<file path="config.mk">
export PLATFORM = ihp-sg13g2
export DESIGN_NAME = silife_spi_ctrl
export DESIGN_NICKNAME = d
export VERILOG_FILES = /design/src/rtl/silife_spi_ctrl.sv
export SDC_FILE = /design/constraint.sdc
export NUM_CORES = 1
export LEC_CHECK = 0
export BUFFER_PORTS_ARGS = -buffer_cell sg13g2_buf_4
export CORE_MARGIN = 20
export CORE_UTILIZATION = 45
export CTS_CLUSTER_DIAMETER = 80
export DETAILED_ROUTE_END_ITERATION = 10
export PLACE_DENSITY = 0.66
export SYNTH_ARGS = -nofsm -noshare
export SYNTH_HDL_FRONTEND = slang
export SYNTH_SLANG_ARGS = --single-unit
</file>
<file path="constraint.sdc">
create_clock -name clk -period 1.35 [get_ports clk]
set_input_delay 0.135 -clock clk [delete_from_list [all_inputs] [get_ports clk]]
set_output_delay 0.135 -clock clk [all_outputs]
set_load 0.05 [all_outputs]
</file>
<file path="src/rtl/silife_spi_ctrl.sv">
// SPI mode-0 slave bridging the silife control pins to a byte-wide register bus.
// A command byte carries RW in bit 7 and a 7-bit register address. Writes and
// reads auto-increment the address for burst access. All SPI pins are
// asynchronous and are oversampled in the core clock domain.
module silife_spi_ctrl #(
    parameter int ADDR_WIDTH  = 7,
    parameter int SYNC_STAGES = 2
) (
    input  logic                  clk,
    input  logic                  reset,
    input  logic                  spi_cs_n,
    input  logic                  spi_sck,
    input  logic                  spi_mosi,
    output logic                  spi_miso,
    output logic                  spi_miso_oe,
    output logic [ADDR_WIDTH-1:0] reg_addr,
    output logic [7:0]            reg_wdata,
    output logic                  reg_we,
    output logic                  reg_re,
    input  logic [7:0]            reg_rdata
);

    typedef enum logic [2:0] {
        WAIT_CS_HIGH,
        IDLE,
        CMD,
        WDATA,
        RDATA
    } state_t;

    localparam logic [ADDR_WIDTH-1:0] ADDR_ONE = ADDR_WIDTH'(1);

    // Synchronizer chains; the last stage is the usable, metastability-free value.
    logic [SYNC_STAGES-1:0] cs_sync;
    logic [SYNC_STAGES-1:0] sck_sync;
    logic [SYNC_STAGES-1:0] mosi_sync;
    logic                   sck_d;

    logic cs_s;
    logic sck_s;
    logic mosi_s;
    logic sck_rise;
    logic sck_fall;

    state_t      state;
    logic [2:0]  bit_cnt;
    logic [6:0]  shift_in;
    logic [7:0]  byte_in;
    logic [7:0]  shift_out;
    logic [7:0]  prefetch;
    logic        re_pend;
    logic        cap_pend;
    logic        inc_pend;

    assign cs_s     = cs_sync[SYNC_STAGES-1];
    assign sck_s    = sck_sync[SYNC_STAGES-1];
    assign mosi_s   = mosi_sync[SYNC_STAGES-1];
    assign sck_rise = sck_s & ~sck_d;
    assign sck_fall = ~sck_s & sck_d;

    // Byte as it will look once the current mosi bit is shifted in.
    assign byte_in  = {shift_in, mosi_s};

    // miso is the MSB of the shift-out register, which is cleared outside reads.
    assign spi_miso = shift_out[7];

    // Control synchronizers are reset; cs resets low so a transfer already in
    // progress is never mistaken for an idle bus right after reset.
    always_ff @(posedge clk) begin
        if (reset) begin
            cs_sync  <= '0;
            sck_sync <= '0;
            sck_d    <= 1'b0;
        end else begin
            cs_sync  <= {cs_sync[SYNC_STAGES-2:0], spi_cs_n};
            sck_sync <= {sck_sync[SYNC_STAGES-2:0], spi_sck};
            sck_d    <= sck_s;
        end
    end

    // Data synchronizer for mosi, no reset needed.
    always_ff @(posedge clk) begin
        mosi_sync <= {mosi_sync[SYNC_STAGES-2:0], spi_mosi};
    end

    // Framing FSM plus the strobe/prefetch pipeline that follows each byte.
    always_ff @(posedge clk) begin
        if (reset) begin
            state       <= WAIT_CS_HIGH;
            bit_cnt     <= 3'd0;
            reg_addr    <= '0;
            reg_wdata   <= 8'h00;
            reg_we      <= 1'b0;
            reg_re      <= 1'b0;
            spi_miso_oe <= 1'b0;
            shift_out   <= 8'h00;
            re_pend     <= 1'b0;
            cap_pend    <= 1'b0;
            inc_pend    <= 1'b0;
        end else begin
            reg_we   <= 1'b0;
            reg_re   <= 1'b0;
            cap_pend <= reg_re;

            // Address advances the cycle after a write strobe.
            if (inc_pend) begin
                reg_addr <= reg_addr + ADDR_ONE;
                inc_pend <= 1'b0;
            end

            // Read strobe for the next burst byte, one cycle after the increment.
            if (re_pend) begin
                reg_re  <= 1'b1;
                re_pend <= 1'b0;
            end

            // Read data is valid exactly one cycle after the strobe.
            if (cap_pend) begin
                prefetch <= reg_rdata;
            end

            case (state)
                WAIT_CS_HIGH: begin
                    if (cs_s) begin
                        state <= IDLE;
                    end
                end

                IDLE: begin
                    if (!cs_s) begin
                        bit_cnt <= 3'd0;
                        state   <= CMD;
                    end
                end

                default: begin
                    if (cs_s) begin
                        // Deselect aborts everything; a partial byte is dropped.
                        state       <= IDLE;
                        bit_cnt     <= 3'd0;
                        spi_miso_oe <= 1'b0;
                        shift_out   <= 8'h00;
                        re_pend     <= 1'b0;
                        cap_pend    <= 1'b0;
                        inc_pend    <= 1'b0;
                    end else if (sck_rise) begin
                        shift_in <= byte_in[6:0];
                        bit_cnt  <= bit_cnt + 3'd1;
                        if (bit_cnt == 3'd7) begin
                            if (state == CMD) begin
                                reg_addr <= byte_in[ADDR_WIDTH-1:0];
                                if (byte_in[7]) begin
                                    state <= WDATA;
                                end else begin
                                    reg_re      <= 1'b1;
                                    spi_miso_oe <= 1'b1;
                                    state       <= RDATA;
                                end
                            end else if (state == WDATA) begin
                                reg_wdata <= byte_in;
                                reg_we    <= 1'b1;
                                inc_pend  <= 1'b1;
                            end else begin
                                reg_addr <= reg_addr + ADDR_ONE;
                                re_pend  <= 1'b1;
                            end
                        end
                    end else if (sck_fall && state == RDATA) begin
                        // The fall that opens a new byte loads the prefetched data.
                        if (bit_cnt == 3'd0) begin
                            shift_out <= prefetch;
                        end else begin
                            shift_out <= {shift_out[6:0], 1'b0};
                        end
                    end
                end
            endcase
        end
    end

endmodule

</file>
<file path="ihp-sg13g2_excerpts/config.mk">
# From ihp-sg13g2/config.mk (excerpt)
# A value set with ?= is a default, which the design's own settings replace.
export DONT_USE_CELLS += \
sg13g2_lgcp_1 \
sg13g2_sighold \
sg13g2_slgcp_1 \
sg13g2_dfrbp_2
export IO_PLACER_V ?= Metal2
export IO_PLACER_H ?= Metal3
export MIN_ROUTING_LAYER    ?= Metal2
export MAX_ROUTING_LAYER    ?= Metal5
</file>
<file path="ihp-sg13g2_excerpts/tech.lef">
# From ihp-sg13g2/lef/sg13g2_tech.lef (excerpt)
LAYER Metal2
  TYPE ROUTING ;
  DIRECTION VERTICAL ;
  PITCH 0.48 ;
  WIDTH 0.20 ;
END Metal2
LAYER Metal3
  TYPE ROUTING ;
  DIRECTION HORIZONTAL ;
  PITCH 0.42 ;
  WIDTH 0.20 ;
END Metal3
LAYER Metal4
  TYPE ROUTING ;
  DIRECTION VERTICAL ;
  PITCH 0.48 ;
  WIDTH 0.20 ;
END Metal4
LAYER Metal5
  TYPE ROUTING ;
  DIRECTION HORIZONTAL ;
  PITCH 0.42 ;
  WIDTH 0.20 ;
END Metal5
# From ihp-sg13g2/lef/sg13g2_stdcell.lef (excerpt)
SITE CoreSite
  CLASS CORE ;
  SIZE 0.48 BY 3.78 ;
END CoreSite
</file>
<file path="ihp-sg13g2_excerpts/setRC.tcl">
# From ihp-sg13g2/setRC.tcl (excerpt)
# Resistance in kohm and capacitance in pF, per um of wire. Final timing uses extracted values instead.
set_layer_rc -layer Metal2 -resistance 2.53519E-03 -capacitance 1.69121E-04
set_layer_rc -layer Metal3 -resistance 1.54329E-03 -capacitance 1.82832E-04
set_layer_rc -layer Metal4 -resistance 6.31424E-04 -capacitance 1.66454E-04
set_layer_rc -layer Metal5 -resistance 6.84051E-04 -capacitance 8.57431E-05
set_wire_rc -signal -resistance 2.07259E-03 -capacitance 1.73072E-04
set_wire_rc -clock -resistance 2.48603E-03 -capacitance 1.44812E-04
</file>
<file path="ihp-sg13g2_excerpts/cells.lib">
/* Parts of the Liberty data used for synthesis and timing (excerpt, values as in the source).
   Cells: for some kinds of gate, the type with the most instances after synthesis of the first run.
   It also covers part of the worst setup path after synthesis of the first run. Delay tables are
   given for some arcs of that path, cut to the rows and columns near its slews and loads. Of an
   arc's conditions, only those that set its delay on the path are kept. Further tables are
   examples, with their first few index points only. Everything else is left out. */
/* ihp-sg13g2/lib/sg13g2_stdcell_typ_1p20V_25C.lib */
library (sg13g2_stdcell_typ_1p20V_25C) {
  delay_model : table_lookup;
  capacitive_load_unit (1,pf);
  leakage_power_unit : "1pW";
  time_unit : "1ns";
  voltage_unit : "1V";
  nom_temperature : 25;
  nom_voltage : 1.2;
  operating_conditions (sg13g2_stdcell_typ_1p20V_25C) {
    process : 1;
    temperature : 25;
    voltage : 1.2;
  }
  lu_table_template (TIMING_DELAY_7x7ds1) {
    variable_1 : input_net_transition;
    variable_2 : total_output_net_capacitance;
  }
  power_lut_template (passive_POWER_7x1ds1) {
    variable_1 : input_transition_time;
  }
  cell (sg13g2_a21oi_1) {
    area : 9.072;
    cell_leakage_power : 114.477;
    pin (Y) {
      direction : "output";
      function : "!((A1*A2)+B1)";
    }
    pin (A1) {
      direction : "input";
      capacitance : 0.00301392;
    }
    pin (A2) {
      direction : "input";
      capacitance : 0.00304949;
    }
    pin (B1) {
      direction : "input";
      capacitance : 0.00287829;
    }
  }
  cell (sg13g2_a221oi_1) {
    area : 14.5152;
    pin (Y) {
      direction : "output";
      function : "!((A1*A2)+(B1*B2)+C1)";
      timing () {
        related_pin : "A1";
        timing_sense : negative_unate;
        timing_type : combinational;
        when : "(A2 * B1 * !B2 * !C1)";
        cell_rise (TIMING_DELAY_7x7ds1) {
          index_1 ("0.0186, 0.0966, 0.174");
          index_2 ("0.001, 0.0234, 0.039");
          values ( \
            "0.10679, 0.30735, 0.444921", \
            "0.135137, 0.3378, 0.475713", \
            "0.154811, 0.360753, 0.498959" \
          );
        }
      }
    }
    pin (A1) {
      direction : "input";
      capacitance : 0.00296655;
    }
    pin (A2) {
      direction : "input";
      capacitance : 0.00300247;
    }
    pin (B1) {
      direction : "input";
      capacitance : 0.00292453;
    }
    pin (B2) {
      direction : "input";
      capacitance : 0.00302059;
    }
    pin (C1) {
      direction : "input";
      capacitance : 0.0028559;
    }
  }
  cell (sg13g2_buf_2) {
    area : 9.072;
    pin (X) {
      direction : "output";
      function : "A";
      timing () {
        related_pin : "A";
        timing_sense : positive_unate;
        timing_type : combinational;
        cell_rise (TIMING_DELAY_7x7ds1) {
          index_1 ("0.0186, 0.0966, 0.174, 0.3294");
          index_2 ("0.001, 0.0468, 0.078");
          values ( \
            "0.0560683, 0.126202, 0.169967", \
            "0.0935084, 0.164723, 0.20844", \
            "0.117733, 0.190429, 0.234213", \
            "0.152792, 0.229717, 0.272788" \
          );
        }
      }
    }
    pin (A) {
      direction : "input";
      capacitance : 0.00261926;
    }
  }
  cell (sg13g2_dfrbpq_1) {
    area : 48.9888;
    cell_leakage_power : 510.516;
    pin (Q) {
      direction : "output";
      function : "IQ";
      timing () {
        related_pin : "CLK";
        timing_sense : non_unate;
        timing_type : rising_edge;
        cell_rise (TIMING_DELAY_7x7ds1) {
          index_1 ("0.0186, 0.0966");
          index_2 ("0.039, 0.0648");
          values ( \
            "0.264872, 0.336742", \
            "0.303134, 0.374646" \
          );
        }
      }
    }
    pin (CLK) {
      direction : "input";
      capacitance : 0.00276968;
      internal_power () {
        rise_power (passive_POWER_7x1ds1) {
          index_1 ("0.0186, 0.0966");
          values ( \
            "0.0110468, 0.0106605" \
          );
        }
      }
    }
    pin (D) {
      direction : "input";
      capacitance : 0.00141962;
    }
    pin (RESET_B) {
      direction : "input";
      capacitance : 0.00508666;
    }
    ff (IQ,IQN) {
      clear : "RESET_B'";
      clocked_on : "CLK";
      next_state : "D";
    }
  }
  cell (sg13g2_mux2_1) {
    area : 18.144;
    cell_leakage_power : 246.339;
    pin (X) {
      direction : "output";
      function : "(!S*A0)+(S*A1)";
    }
    pin (A0) {
      direction : "input";
      capacitance : 0.00278055;
    }
    pin (A1) {
      direction : "input";
      capacitance : 0.00288461;
    }
    pin (S) {
      direction : "input";
      capacitance : 0.00505031;
    }
  }
  cell (sg13g2_nand3_1) {
    area : 9.072;
    cell_leakage_power : 87.1848;
    pin (Y) {
      direction : "output";
      function : "!(A*B*C)";
      timing () {
        related_pin : "C";
        timing_sense : negative_unate;
        timing_type : combinational;
        cell_fall (TIMING_DELAY_7x7ds1) {
          index_1 ("0.0186, 0.0966");
          index_2 ("0.001, 0.0234, 0.039");
          values ( \
            "0.0571511, 0.192513, 0.285443", \
            "0.0828929, 0.223763, 0.317191" \
          );
        }
      }
    }
    pin (A) {
      direction : "input";
      capacitance : 0.00287977;
    }
    pin (B) {
      direction : "input";
      capacitance : 0.00300949;
    }
    pin (C) {
      direction : "input";
      capacitance : 0.00297917;
    }
  }
  cell (sg13g2_o21ai_1) {
    area : 9.072;
    cell_leakage_power : 126.64;
    pin (Y) {
      direction : "output";
      function : "!((A1+A2)*B1)";
    }
    pin (A1) {
      direction : "input";
      capacitance : 0.00337155;
    }
    pin (A2) {
      direction : "input";
      capacitance : 0.0033406;
    }
    pin (B1) {
      direction : "input";
      capacitance : 0.00320963;
    }
  }
  cell (sg13g2_xor2_1) {
    area : 14.5152;
    pin (X) {
      direction : "output";
      function : "(A^B)";
      timing () {
        related_pin : "B";
        timing_sense : positive_unate;
        timing_type : combinational;
        when : "!A";
        cell_fall (TIMING_DELAY_7x7ds1) {
          index_1 ("0.0966, 0.174");
          index_2 ("0.001, 0.0234, 0.039");
          values ( \
            "0.112178, 0.174534, 0.210026", \
            "0.133433, 0.197358, 0.233275" \
          );
        }
      }
    }
    pin (A) {
      direction : "input";
      capacitance : 0.00574527;
    }
    pin (B) {
      direction : "input";
      capacitance : 0.00513561;
    }
  }
}
</file>
# --- The excerpt's cells in the synthesized netlist of the first run ---
synth_cell_usage:
  columns: ["lib_cell", "count", "total_area_um2"]
  rows:
  - ["dfrbpq_1", 56, 2743.4]
  - ["a21oi_1", 30, 272.2]
  - ["mux2_1", 22, 399.2]
  - ["o21ai_1", 22, 199.6]
  - ["nand3_1", 15, 136.1]
  - ["a221oi_1", 8, 116.1]
  - ["buf_2", 4, 36.3]
  - ["xor2_1", 3, 43.5]
  - ["other types (26)", 104, 997.8]
  - ["total", 264, 4944.2]

# --- Cell delays on the worst setup path before layout of the first run ---
# OpenSTA, ideal clock, no wires.
synth_launch:
  path_kind: "register -> register"
  launch_clk_at_ns: 0.0000
synth_arcs:
  columns: ["lib_cell", "pins", "edges", "input_transition_ns", "fanout", "load_pF", "cell_delay_ns"]
  rows:
  - ["dfrbpq_1", "CLK to Q", "rise to rise", 0.0000, 2, 0.0527, 0.2938]
  - ["buf_2", "A to X", "rise to rise", 0.2204, 9, 0.0290, 0.1734]
  - ["and4_1", "B to X", "rise to rise", 0.0745, 2, 0.0052, 0.1643]
  - ["buf_2", "A to X", "rise to rise", 0.0537, 10, 0.0292, 0.1164]
  - ["nand3_1", "C to Y", "rise to fall", 0.0706, 2, 0.0080, 0.1178]
  - ["xor2_1", "B to X", "fall to fall", 0.1300, 1, 0.0030, 0.1270]
  - ["a221oi_1", "A1 to Y", "fall to rise", 0.0688, 1, 0.0014, 0.1287]
synth_path_end:
  arrival_ns: 1.1214
  required_ns: 1.2119
  slack_ns: 0.0905

==> impl_metrics.yaml, run 1 <==
status:
  status: "finished, final reports clean"
yosys:
  synth.avg_cell_area_um2: 18.7
  yosys_register_bits: 56
  yosys.cell_count.top_type: "dfrbpq_1"
  syn_inst: 264
  ys_seq_area_share_pct: 55.5
  synth_area_leaders: "dfrbpq_1 55%, mux2_1 8.1%, a21oi_1 5.5%"
  ys_types: 34
  synth_flop_cell: "dfrbpq_1"
  synth_area_um2: 4940
  yosys_warnings: 1
  synth_top_cell_area_share_pct: 55.5
  synth_top_area_cell: "dfrbpq_1"
  yosys-top-cells-count: "56 x dfrbpq_1, 30 x a21oi_1, 22 x mux2_1, 22 x o21ai_1, 15 x nand3_1"
place:
  dp_slack_ps: 94.8
  gp_congestion: 0.499
  io_buffers: 31
  place_area_um2: 5820
  hpwlAfterDp_mm: 6.23
  dp.cells: 358
clocking:
  htreeDepth: 3
  clock_tree.buffer_depth: 2
  clk_latency_ps: 230
  cts_resized: 0
  clk_pin_slew_ps: 50
  cts_tree: "done"
  cts.sinks: 56
  cts_made_buffers: 9
  cts-root-buf: "buf_4"
detailed_routing:
  vias: 2082
  wl_mm: 8.14
  drc: 0
  postRouteAntennaNets: 0
  dr.pass1.iters: 4
  via_per_inst: 5.64
  drt-wirelength-per-cell_um: 22.1
  drtIter0Drc: 120
worst_hold_path:
  min_path_type: "input pin to flip-flop"
pwr:
  p_leak_nw: 318
  power-per-cell-area_nw_per_um2: 491
  p_total_mw: 2.94
  ir_drop_mv: 2.90
timing:
  worst_pin_slew_ps: 395
  slew_violations: 0
  tns_ps: 0
  fin_crit_sh_pct: 94.2
  slew_headroom_pct: 84.2
  hold_viol: 0
  layout_setup_ws_ps: 78.7
  layout_min_cycle_time_ps: 1270
  timing.hold.ws_ps: 52.4
  finalSetupViolations: 0
  finClkSkew_ps: 4.86
  drv_fanout: 0
  fmax_mhz: 787
  rsz0062_at_grt: "false"
global_route:
  grtUsageTotal_pct: 5.37
  grt_start_max_net_pins: 9
  grt_pass1_vias: 2136
  grt_antenna_before_repair: 0
  grt_pass1_wl_mm: 12.9
  grt_remaining_overflow: 0
floorplanning:
  core_area_um2: 10700
  dieArea_um2: 21000
  ios: 32
  rows: 27
  fp.dieW_um: 145
  initial_utilization_pct: 46.3
  n_tap_cell: 0
  die_h_um: 145
run:
  drv_cap: 0
cells_and_area:
  fill_cells: 600
  drive_gt1_share_pct: 12.5
  final_util_pct: 56.0
  n_antenna_cell: 0
  stdcell_count: 369
  final_nets: 384
  postLayoutCellArea_um2: 5980
  layout-area-overhead-vs-synth_pct: 20.9
setup_path:
  required_ps: 1460
  start_kind: "flip-flop"
  cp-end-kind: "flip-flop"
  critPathKind: "flip-flop to flip-flop"
  arrival_ps: 1390
  crit_path_max_fanout: 8
==> cell type report <==
cell class / instances / area, um^2 / share of cell area, %
Clock buffer: 9 / 131 / 2.19
Sequential cell: 56 / 2740 / 45.9
Tie cell: 56 / 406 / 6.80
Multi-Input combinational cell: 183 / 2000 / 33.5
Timing Repair Buffer: 59 / 664 / 11.1
Inverter: 6 / 32.7 / 0.546
==> layout by cell type, fill, tap and decap left out, drive strengths merged, types with 10 or more instances in the layout <==
master	instances
buf	67
nand2	11
nand3	15
dfrbpq	56
a21oi	30
mux2	22
nor2b	10
o21ai	22
nor3	15
tiehi	56
==> state kept, by name, indices dropped and copies added, names as in the netlist, 2 cells and up <==
register / flops
shift_in: 7
sck_sync: 2
shift_out: 8
prefetch: 8
cs_sync: 2
state: 3
bit_cnt: 3
reg_wdata: 8
mosi_sync: 2
reg_addr: 7
==> path summary, 6_finish.rpt <==
path,cells after the start,startpoint,endpoint,slack [ps]
max reg2reg,5,bit_cnt[0],reg_wdata[0],80
max,5,bit_cnt[0],reg_wdata[0],80
min reg2reg,0,mosi_sync[0],mosi_sync[1],200
min,2,spi_sck,sck_sync[0],50
==> worst max-delay path: stages (launching register included) <==
cell,delay (ps)
dfrbpq_1,260
nand3_1,210
or4_2,310
buf_1,170
o21ai_1,130
a21oi_1,80
==> logic make-up after synthesis <==
logic type             after synthesis  synth area share (%)
multiplexers                        22                  8.07
flip-flops                          56                  55.5
other                                1                 0.147
AO/OA/AOI/OAI                       68                  13.9
buffers and inverters               24                  3.93
AND/OR/NAND/NOR                     89                  17.3
XOR/XNOR                             4                  1.17
==> where the power goes <==
| group | internal, mW | total [mW] | switching [mW] |
|---|---|---|---|
| Clock | 0.246 | 0.576 | 0.330 |
| Sequential | 2.25 | 2.26 | 0.00961 |
| Combinational | 0.0414 | 0.0971 | 0.0556 |
| Total | 2.54 | 2.94 | 0.395 |
==> metal layers <==
metal	part of all wire (%)	GRT usage (%)	routed length, um
Metal2	54	13.5	4400
Metal3	45	8.60	3630
Metal4	1.3	0	109
Metal5	0	0	0
==> what timing repair did <==
| action | 4_1_cts | 5_1_grt |
|---|---|---|
| hold endpoints to repair | 1 | 0 |
| setup endpoints to repair | 0 | 6 |
| setup buffers | 0 | 1 |
| hold buffers | 1 | 0 |
(Power assumes the default switching activity.)
==> inputs of run 2 (changes only) <==
--- a/config.mk
+++ b/config.mk
@@ -5,6 +5,7 @@
 export SDC_FILE = /design/constraint.sdc
 export NUM_CORES = 1
 export LEC_CHECK = 0
+export ABC_AREA = 1
 export BUFFER_PORTS_ARGS = -buffer_cell sg13g2_buf_4
 export CORE_MARGIN = 20
 export CORE_UTILIZATION = 45
==> impl_metrics.yaml, run 2 <==
status:
  status: "finished, final reports clean"
worst_hold_path:
  min_path_type: "input pin to flip-flop"
  hold_start: "spi_cs_n"
  whs_path_depth: 2
  hold_end: "cs_sync[0]"
floorplanning:
  rows: 27
  dieArea_um2: 21100
  ios: 32
  die_h_um: 145
  core_area_um2: 10700
  n_tap_cell: 0
  fp.dieW_um: 145
  initial_utilization_pct: 46.6
setup_path:
  start_kind: "flip-flop"
  required_ps: 1470
  arrival_ps: 1330
  reg2reg_from: "bit_cnt[0]"
  crit_chain: "nand2_2, nor2_2, inv_2, nor3_2, nand2_2, buf_1, buf_1, a21oi_1"
  reg2reg_to: "reg_wdata[1]"
  cp-end-kind: "flip-flop"
  rr_worst_depth: 8
  max_stage_delay_ps: 230
  r2r_slack_ps: 130
  slowest_stage: "dfrbpq_1"
  crit_path_max_fanout: 8
  critPathKind: "flip-flop to flip-flop"
yosys:
  synth_area_um2: 4970
  ys_types: 29
  synth_top_cell_area_share_pct: 55.2
  synth_area_leaders: "dfrbpq_1 55%, nand2_1 8.8%, a21oi_1 6.4%"
  ys_seq_area_share_pct: 55.2
  synth_top_area_cell: "dfrbpq_1"
  syn_inst: 323
  yosys.cell_count.top_type: "nand2_1"
  synth_flop_cell: "dfrbpq_1"
  synth.avg_cell_area_um2: 15.4
  yosys_warnings: 1
  yosys-top-cells-count: "60 x nand2_1, 56 x dfrbpq_1, 43 x inv_1, 35 x a21oi_1, 34 x o21ai_1"
  yosys_register_bits: 56
clocking:
  cts_tree: "done"
  clk_latency_ps: 240
  cts_resized: 0
  cts.sinks: 56
  clk_pin_slew_ps: 50
  post-cts-setup-buffers: 0
  clock_tree.buffer_depth: 2
  htreeDepth: 3
  cts-root-buf: "buf_4"
  cts_made_buffers: 9
cells_and_area:
  fill_cells: 631
  final_nets: 439
  layout-area-overhead-vs-synth_pct: 20.2
  register_area_um2: 2740
  layout_common_cells: "60 x nand2_1, 56 x dfrbpq_1, 56 x tiehi"
  n_antenna_cell: 0
  reg.largest.list: "prefetch x8, reg_wdata x8, shift_out x8"
  final_common_cell: "nand2_1"
  drive_gt1_share_pct: 14.2
  multi_input_area_um2: 1860
pwr:
  power-per-cell-area_nw_per_um2: 529
  p_leak_nw: 315
  p_int_mw: 2.65
  power.share.combinational_pct: 6.7
  switching_power_mw: 0.512
  p_seq_share_pct: 74.9
  ir_drop_mv: 4.15
  p_clk_share_pct: 18.4
  switching_share_pct: 16.2
detailed_routing:
  drtIter0Drc: 55
  via_per_inst: 5.26
  drc: 0
  wl_mm: 7.94
  postRouteAntennaNets: 0
  vias: 2230
  drt-wirelength-per-cell_um: 18.7
  dr.pass1.iters: 5
timing:
  slew_violations: 0
  finalSetupViolations: 0
  hold_viol: 0
  finClkSkew_ps: 3.50
  rsz0062_at_grt: "false"
  layout_setup_ws_ps: 133
  worst_pin_slew_ps: 352
  tns_ps: 0
  fin_crit_sh_pct: 90.2
  slew_headroom_pct: 86.0
  drv_fanout: 0
  fmax_mhz: 821
  layout_min_cycle_time_ps: 1220
place:
  io_buffers: 31
  dp_slack_ps: 164
  hpwlAfterDp_mm: 6.31
  gp_congestion: 0.503
global_route:
  grt_start_max_net_pins: 9
  grt_remaining_overflow: 0
  grtUsageTotal_pct: 5.40
  grt_antenna_before_repair: 0
  grt_pass1_wl_mm: 13.0
  grt_pass1_vias: 2235
run:
  drv_cap: 0
[run 2: changes by cell type after synthesis, sizes merged, moves of 9 or more]
cell	change
buf	-9
nor3	-9
inv	+41
mux2	-20
nor2	+22
o21ai	+12
nand2	+55
[run 2: cell families after synthesis]
family | Yosys count | synth area share [%]
buf+inv | 56 | 7.22
mux | 2 | 0.730
simple gates | 132 | 22.2
flops | 56 | 55.2
xor+xnor | 3 | 0.876
compound gates | 73 | 13.7
other cells | 1 | 0.146
[run 2: what timing repair did]
action | 4_1_cts | 5_1_grt
hold buffers | 1 | 0
endpoints found under the setup margin | 0 | 0
hold endpoints to repair | 1 | 0
[run 2: routing by layer]
| layer | routed length [um] | track usage (%) | up-vias | share of wire [%] |
|---|---|---|---|---|
| Metal1 | - | - | 1231 | - |
| Metal2 | 4110 | 13.1 | 974 | 52 |
| Metal3 | 3700 | 8.95 | 25 | 47 |
| Metal4 | 137 | 0 | 0 | 1.7 |
| Metal5 | 0 | 0 | - | 0 |
[run 2: layout make-up]
cell class | count | share of cell area (%)
tie cells | 56 | 6.80
inverters | 47 | 4.40
flip-flops and latches | 56 | 45.9
clock buffers | 9 | 2.19
multi-input cells | 210 | 31.2
repair buffers | 46 | 9.53
[run 2: worst max-delay path: cells and delay by family (launching register included)]
kind	cells	cell delay, ps
simple gates	4	480
buf+inv	3	320
flops	1	230
compound gates	1	70
[run 2: power groups by stage]
stage | Combinational [mW] | Sequential (mW) | Clock [mW]
CTS | 0.208 | 2.37 | 0.609
finish | 0.211 | 2.37 | 0.582
detailed placement | 0.205 | 2.40 | 0
floorplan | 0.150 | 2.39 | 0
global route | 0.239 | 2.37 | 0.668
global placement | 0.203 | 2.40 | 0
[run 2: worst max path at each step]
stage,startpoint,end,slack (ps),cells past startpoint
2_1_floorplan,reg_addr[0],reg_addr[6],230,9
3_3_place_gp,state[2],reg_wdata[1],220,8
3_5_place_dp,bit_cnt[0],reg_wdata[1],160,8
4_1_cts,bit_cnt[0],reg_wdata[1],140,8
5_1_grt,bit_cnt[0],reg_wdata[2],20,8
6_report,bit_cnt[0],reg_wdata[1],130,8
[run 2: metrics by stage]
step                      util (%)  instances  total power [mW]  instance area (um^2)  hold slack, ps
after CTS                     56.0        424              3.18                  5980            28.6
after detailed placement      54.6        414              2.60                  5830             184
after global routing          56.0        424              3.28                  5980            13.0
after global placement        54.6        414              2.60                  5830             184
final                         56.0        424              3.16                  5980            42.4
after floorplan                  -        378              2.54                  5370             167
==> inputs of run 3 (changes only) <==
--- a/config.mk
+++ b/config.mk
@@ -12,6 +12,7 @@
 export CTS_CLUSTER_DIAMETER = 80
 export DETAILED_ROUTE_END_ITERATION = 10
 export PLACE_DENSITY = 0.66
+export RECOVER_POWER = 100
 export SYNTH_ARGS = -nofsm -noshare
 export SYNTH_HDL_FRONTEND = slang
 export SYNTH_SLANG_ARGS = --single-unit
==> impl_metrics.yaml, run 3 (same netlist as run 2, synthesis figures left out) <==
timing:
  finClkSkew_ps: 4.34
  slew_headroom_pct: 86.0
  fmax_mhz: 829
  worst_pin_slew_ps: 352
  hold_viol: 0
  drv_fanout: 0
  fin_crit_sh_pct: 89.4
  layout_setup_ws_ps: 143
  tns_ps: 0
  finalSetupViolations: 0
  layout_min_cycle_time_ps: 1210
  rsz0062_at_grt: "false"
  slew_violations: 0
  timing.hold.ws_ps: 43.4
cells_and_area:
  final_common_cell: "nand2_1"
  n_antenna_cell: 0
  reg.largest.list: "prefetch x8, reg_wdata x8, shift_out x8"
  stdcell_count: 424
  fill_cells: 649
  final_nets: 439
  postLayoutCellArea_um2: 5820
  final_util_pct: 54.5
  layout-area-overhead-vs-synth_pct: 17.0
  drive_gt1_share_pct: 8.73
  layout_common_cells: "60 x nand2_1, 56 x dfrbpq_1, 56 x tiehi"
floorplanning:
  die_h_um: 145
  initial_utilization_pct: 46.6
  fp.dieW_um: 145
  ios: 32
  n_tap_cell: 0
  core_area_um2: 10700
  rows: 27
  dieArea_um2: 21100
setup_path:
  critPathKind: "flip-flop to flip-flop"
  reg2reg_to: "reg_addr[6]"
  critPathCapture: "reg_addr[6]"
  reg2reg_from: "bit_cnt[0]"
  required_ps: 1470
  cp-end-kind: "flip-flop"
  r2r_slack_ps: 140
  start_kind: "flip-flop"
  crit_path_max_fanout: 7
  worstSetupStartpoint: "bit_cnt[0]"
  rr_worst_depth: 8
  arrival_ps: 1330
place:
  place_area_um2: 5830
  dp.cells: 414
  io_buffers: 31
  dp_slack_ps: 164
  hpwlAfterDp_mm: 6.31
  gp_congestion: 0.503
detailed_routing:
  dr.pass1.iters: 4
  drc: 0
  postRouteAntennaNets: 0
  via_per_inst: 5.25
  vias: 2227
  drt-wirelength-per-cell_um: 18.7
  wl_mm: 7.94
  drtIter0Drc: 46
clocking:
  cts_made_buffers: 9
  htreeDepth: 3
  clk_pin_slew_ps: 50
  cts.sinks: 56
  clock_tree.buffer_depth: 2
  cts-root-buf: "buf_4"
  cts_resized: 0
  cts_tree: "done"
  clk_latency_ps: 240
global_route:
  grtUsageTotal_pct: 5.40
  grt_remaining_overflow: 0
  grt_use_metal3_pct: 8.95
  grt_antenna_before_repair: 0
  use_metal4_pct: 0
  grt_start_max_net_pins: 9
  grt_pass1_wl_mm: 13.0
  grt_use_metal2_pct: 13.1
  grt_pass1_vias: 2235
  top_usage_layer: "Metal2"
run:
  drv_cap: 0
status:
  status: "finished, final reports clean"
pwr:
  power-per-cell-area_nw_per_um2: 543
  p_leak_nw: 318
  ir_drop_mv: 3.71
  p_total_mw: 3.16
worst_hold_path:
  min_path_type: "input pin to flip-flop"
run 3: cell types whose count changed in the layout (fill, tap and decap cells not counted), sizes merged:
cell	before	now
buf	54	53
dlygate4sd2	0	1
run 3: worst max-delay path: stages, from the launching register on:
cell      delay [ps]
dfrbpq_1         230
nand2_2           90
nor2_2            80
inv_2             50
nor3_2           160
nand2b_1         240
and2_1           130
o21ai_1           40
nand2_1           80
run 3: worst min path at each step:
stage	start	end	slack (ps)	cells past startpoint
2_1_floorplan	spi_mosi	mosi_sync[0]	170	0
3_3_place_gp	mosi_sync[0]	mosi_sync[1]	180	0
3_5_place_dp	mosi_sync[0]	mosi_sync[1]	180	0
4_1_cts	spi_cs_n	cs_sync[0]	30	2
5_1_grt	spi_cs_n	cs_sync[0]	10	2
6_report	spi_sck	sck_sync[0]	40	2
run 3: report_power, final:
part           total, mW  internal (mW)  switching (mW)
clock              0.580          0.246           0.334
combinational      0.210         0.0758           0.134
sequential          2.37           2.33          0.0415
total               3.16           2.65           0.510
run 3: final cells by class:
type	count	area, um^2	area share (%)
clock buffers	9	131	2.25
inverters	47	263	4.52
multi-input cells	210	1850	31.8
flip-flops and latches	56	2740	47.1
tie cells	56	406	6.98
repair buffers	46	425	7.30
run 3: layer usage:
| metal | wire [um] | vias to the layer above |
|---|---|---|
| Metal1 | - | 1229 |
| Metal2 | 4120 | 972 |
| Metal3 | 3680 | 26 |
| Metal4 | 134 | 0 |
| Metal5 | 0 | - |
run 3: what timing repair did:
item | 4_1_cts | 5_1_grt
hold buffers | 1 | 0
hold endpoints to repair | 1 | 0
setup buffers | 0 | 0
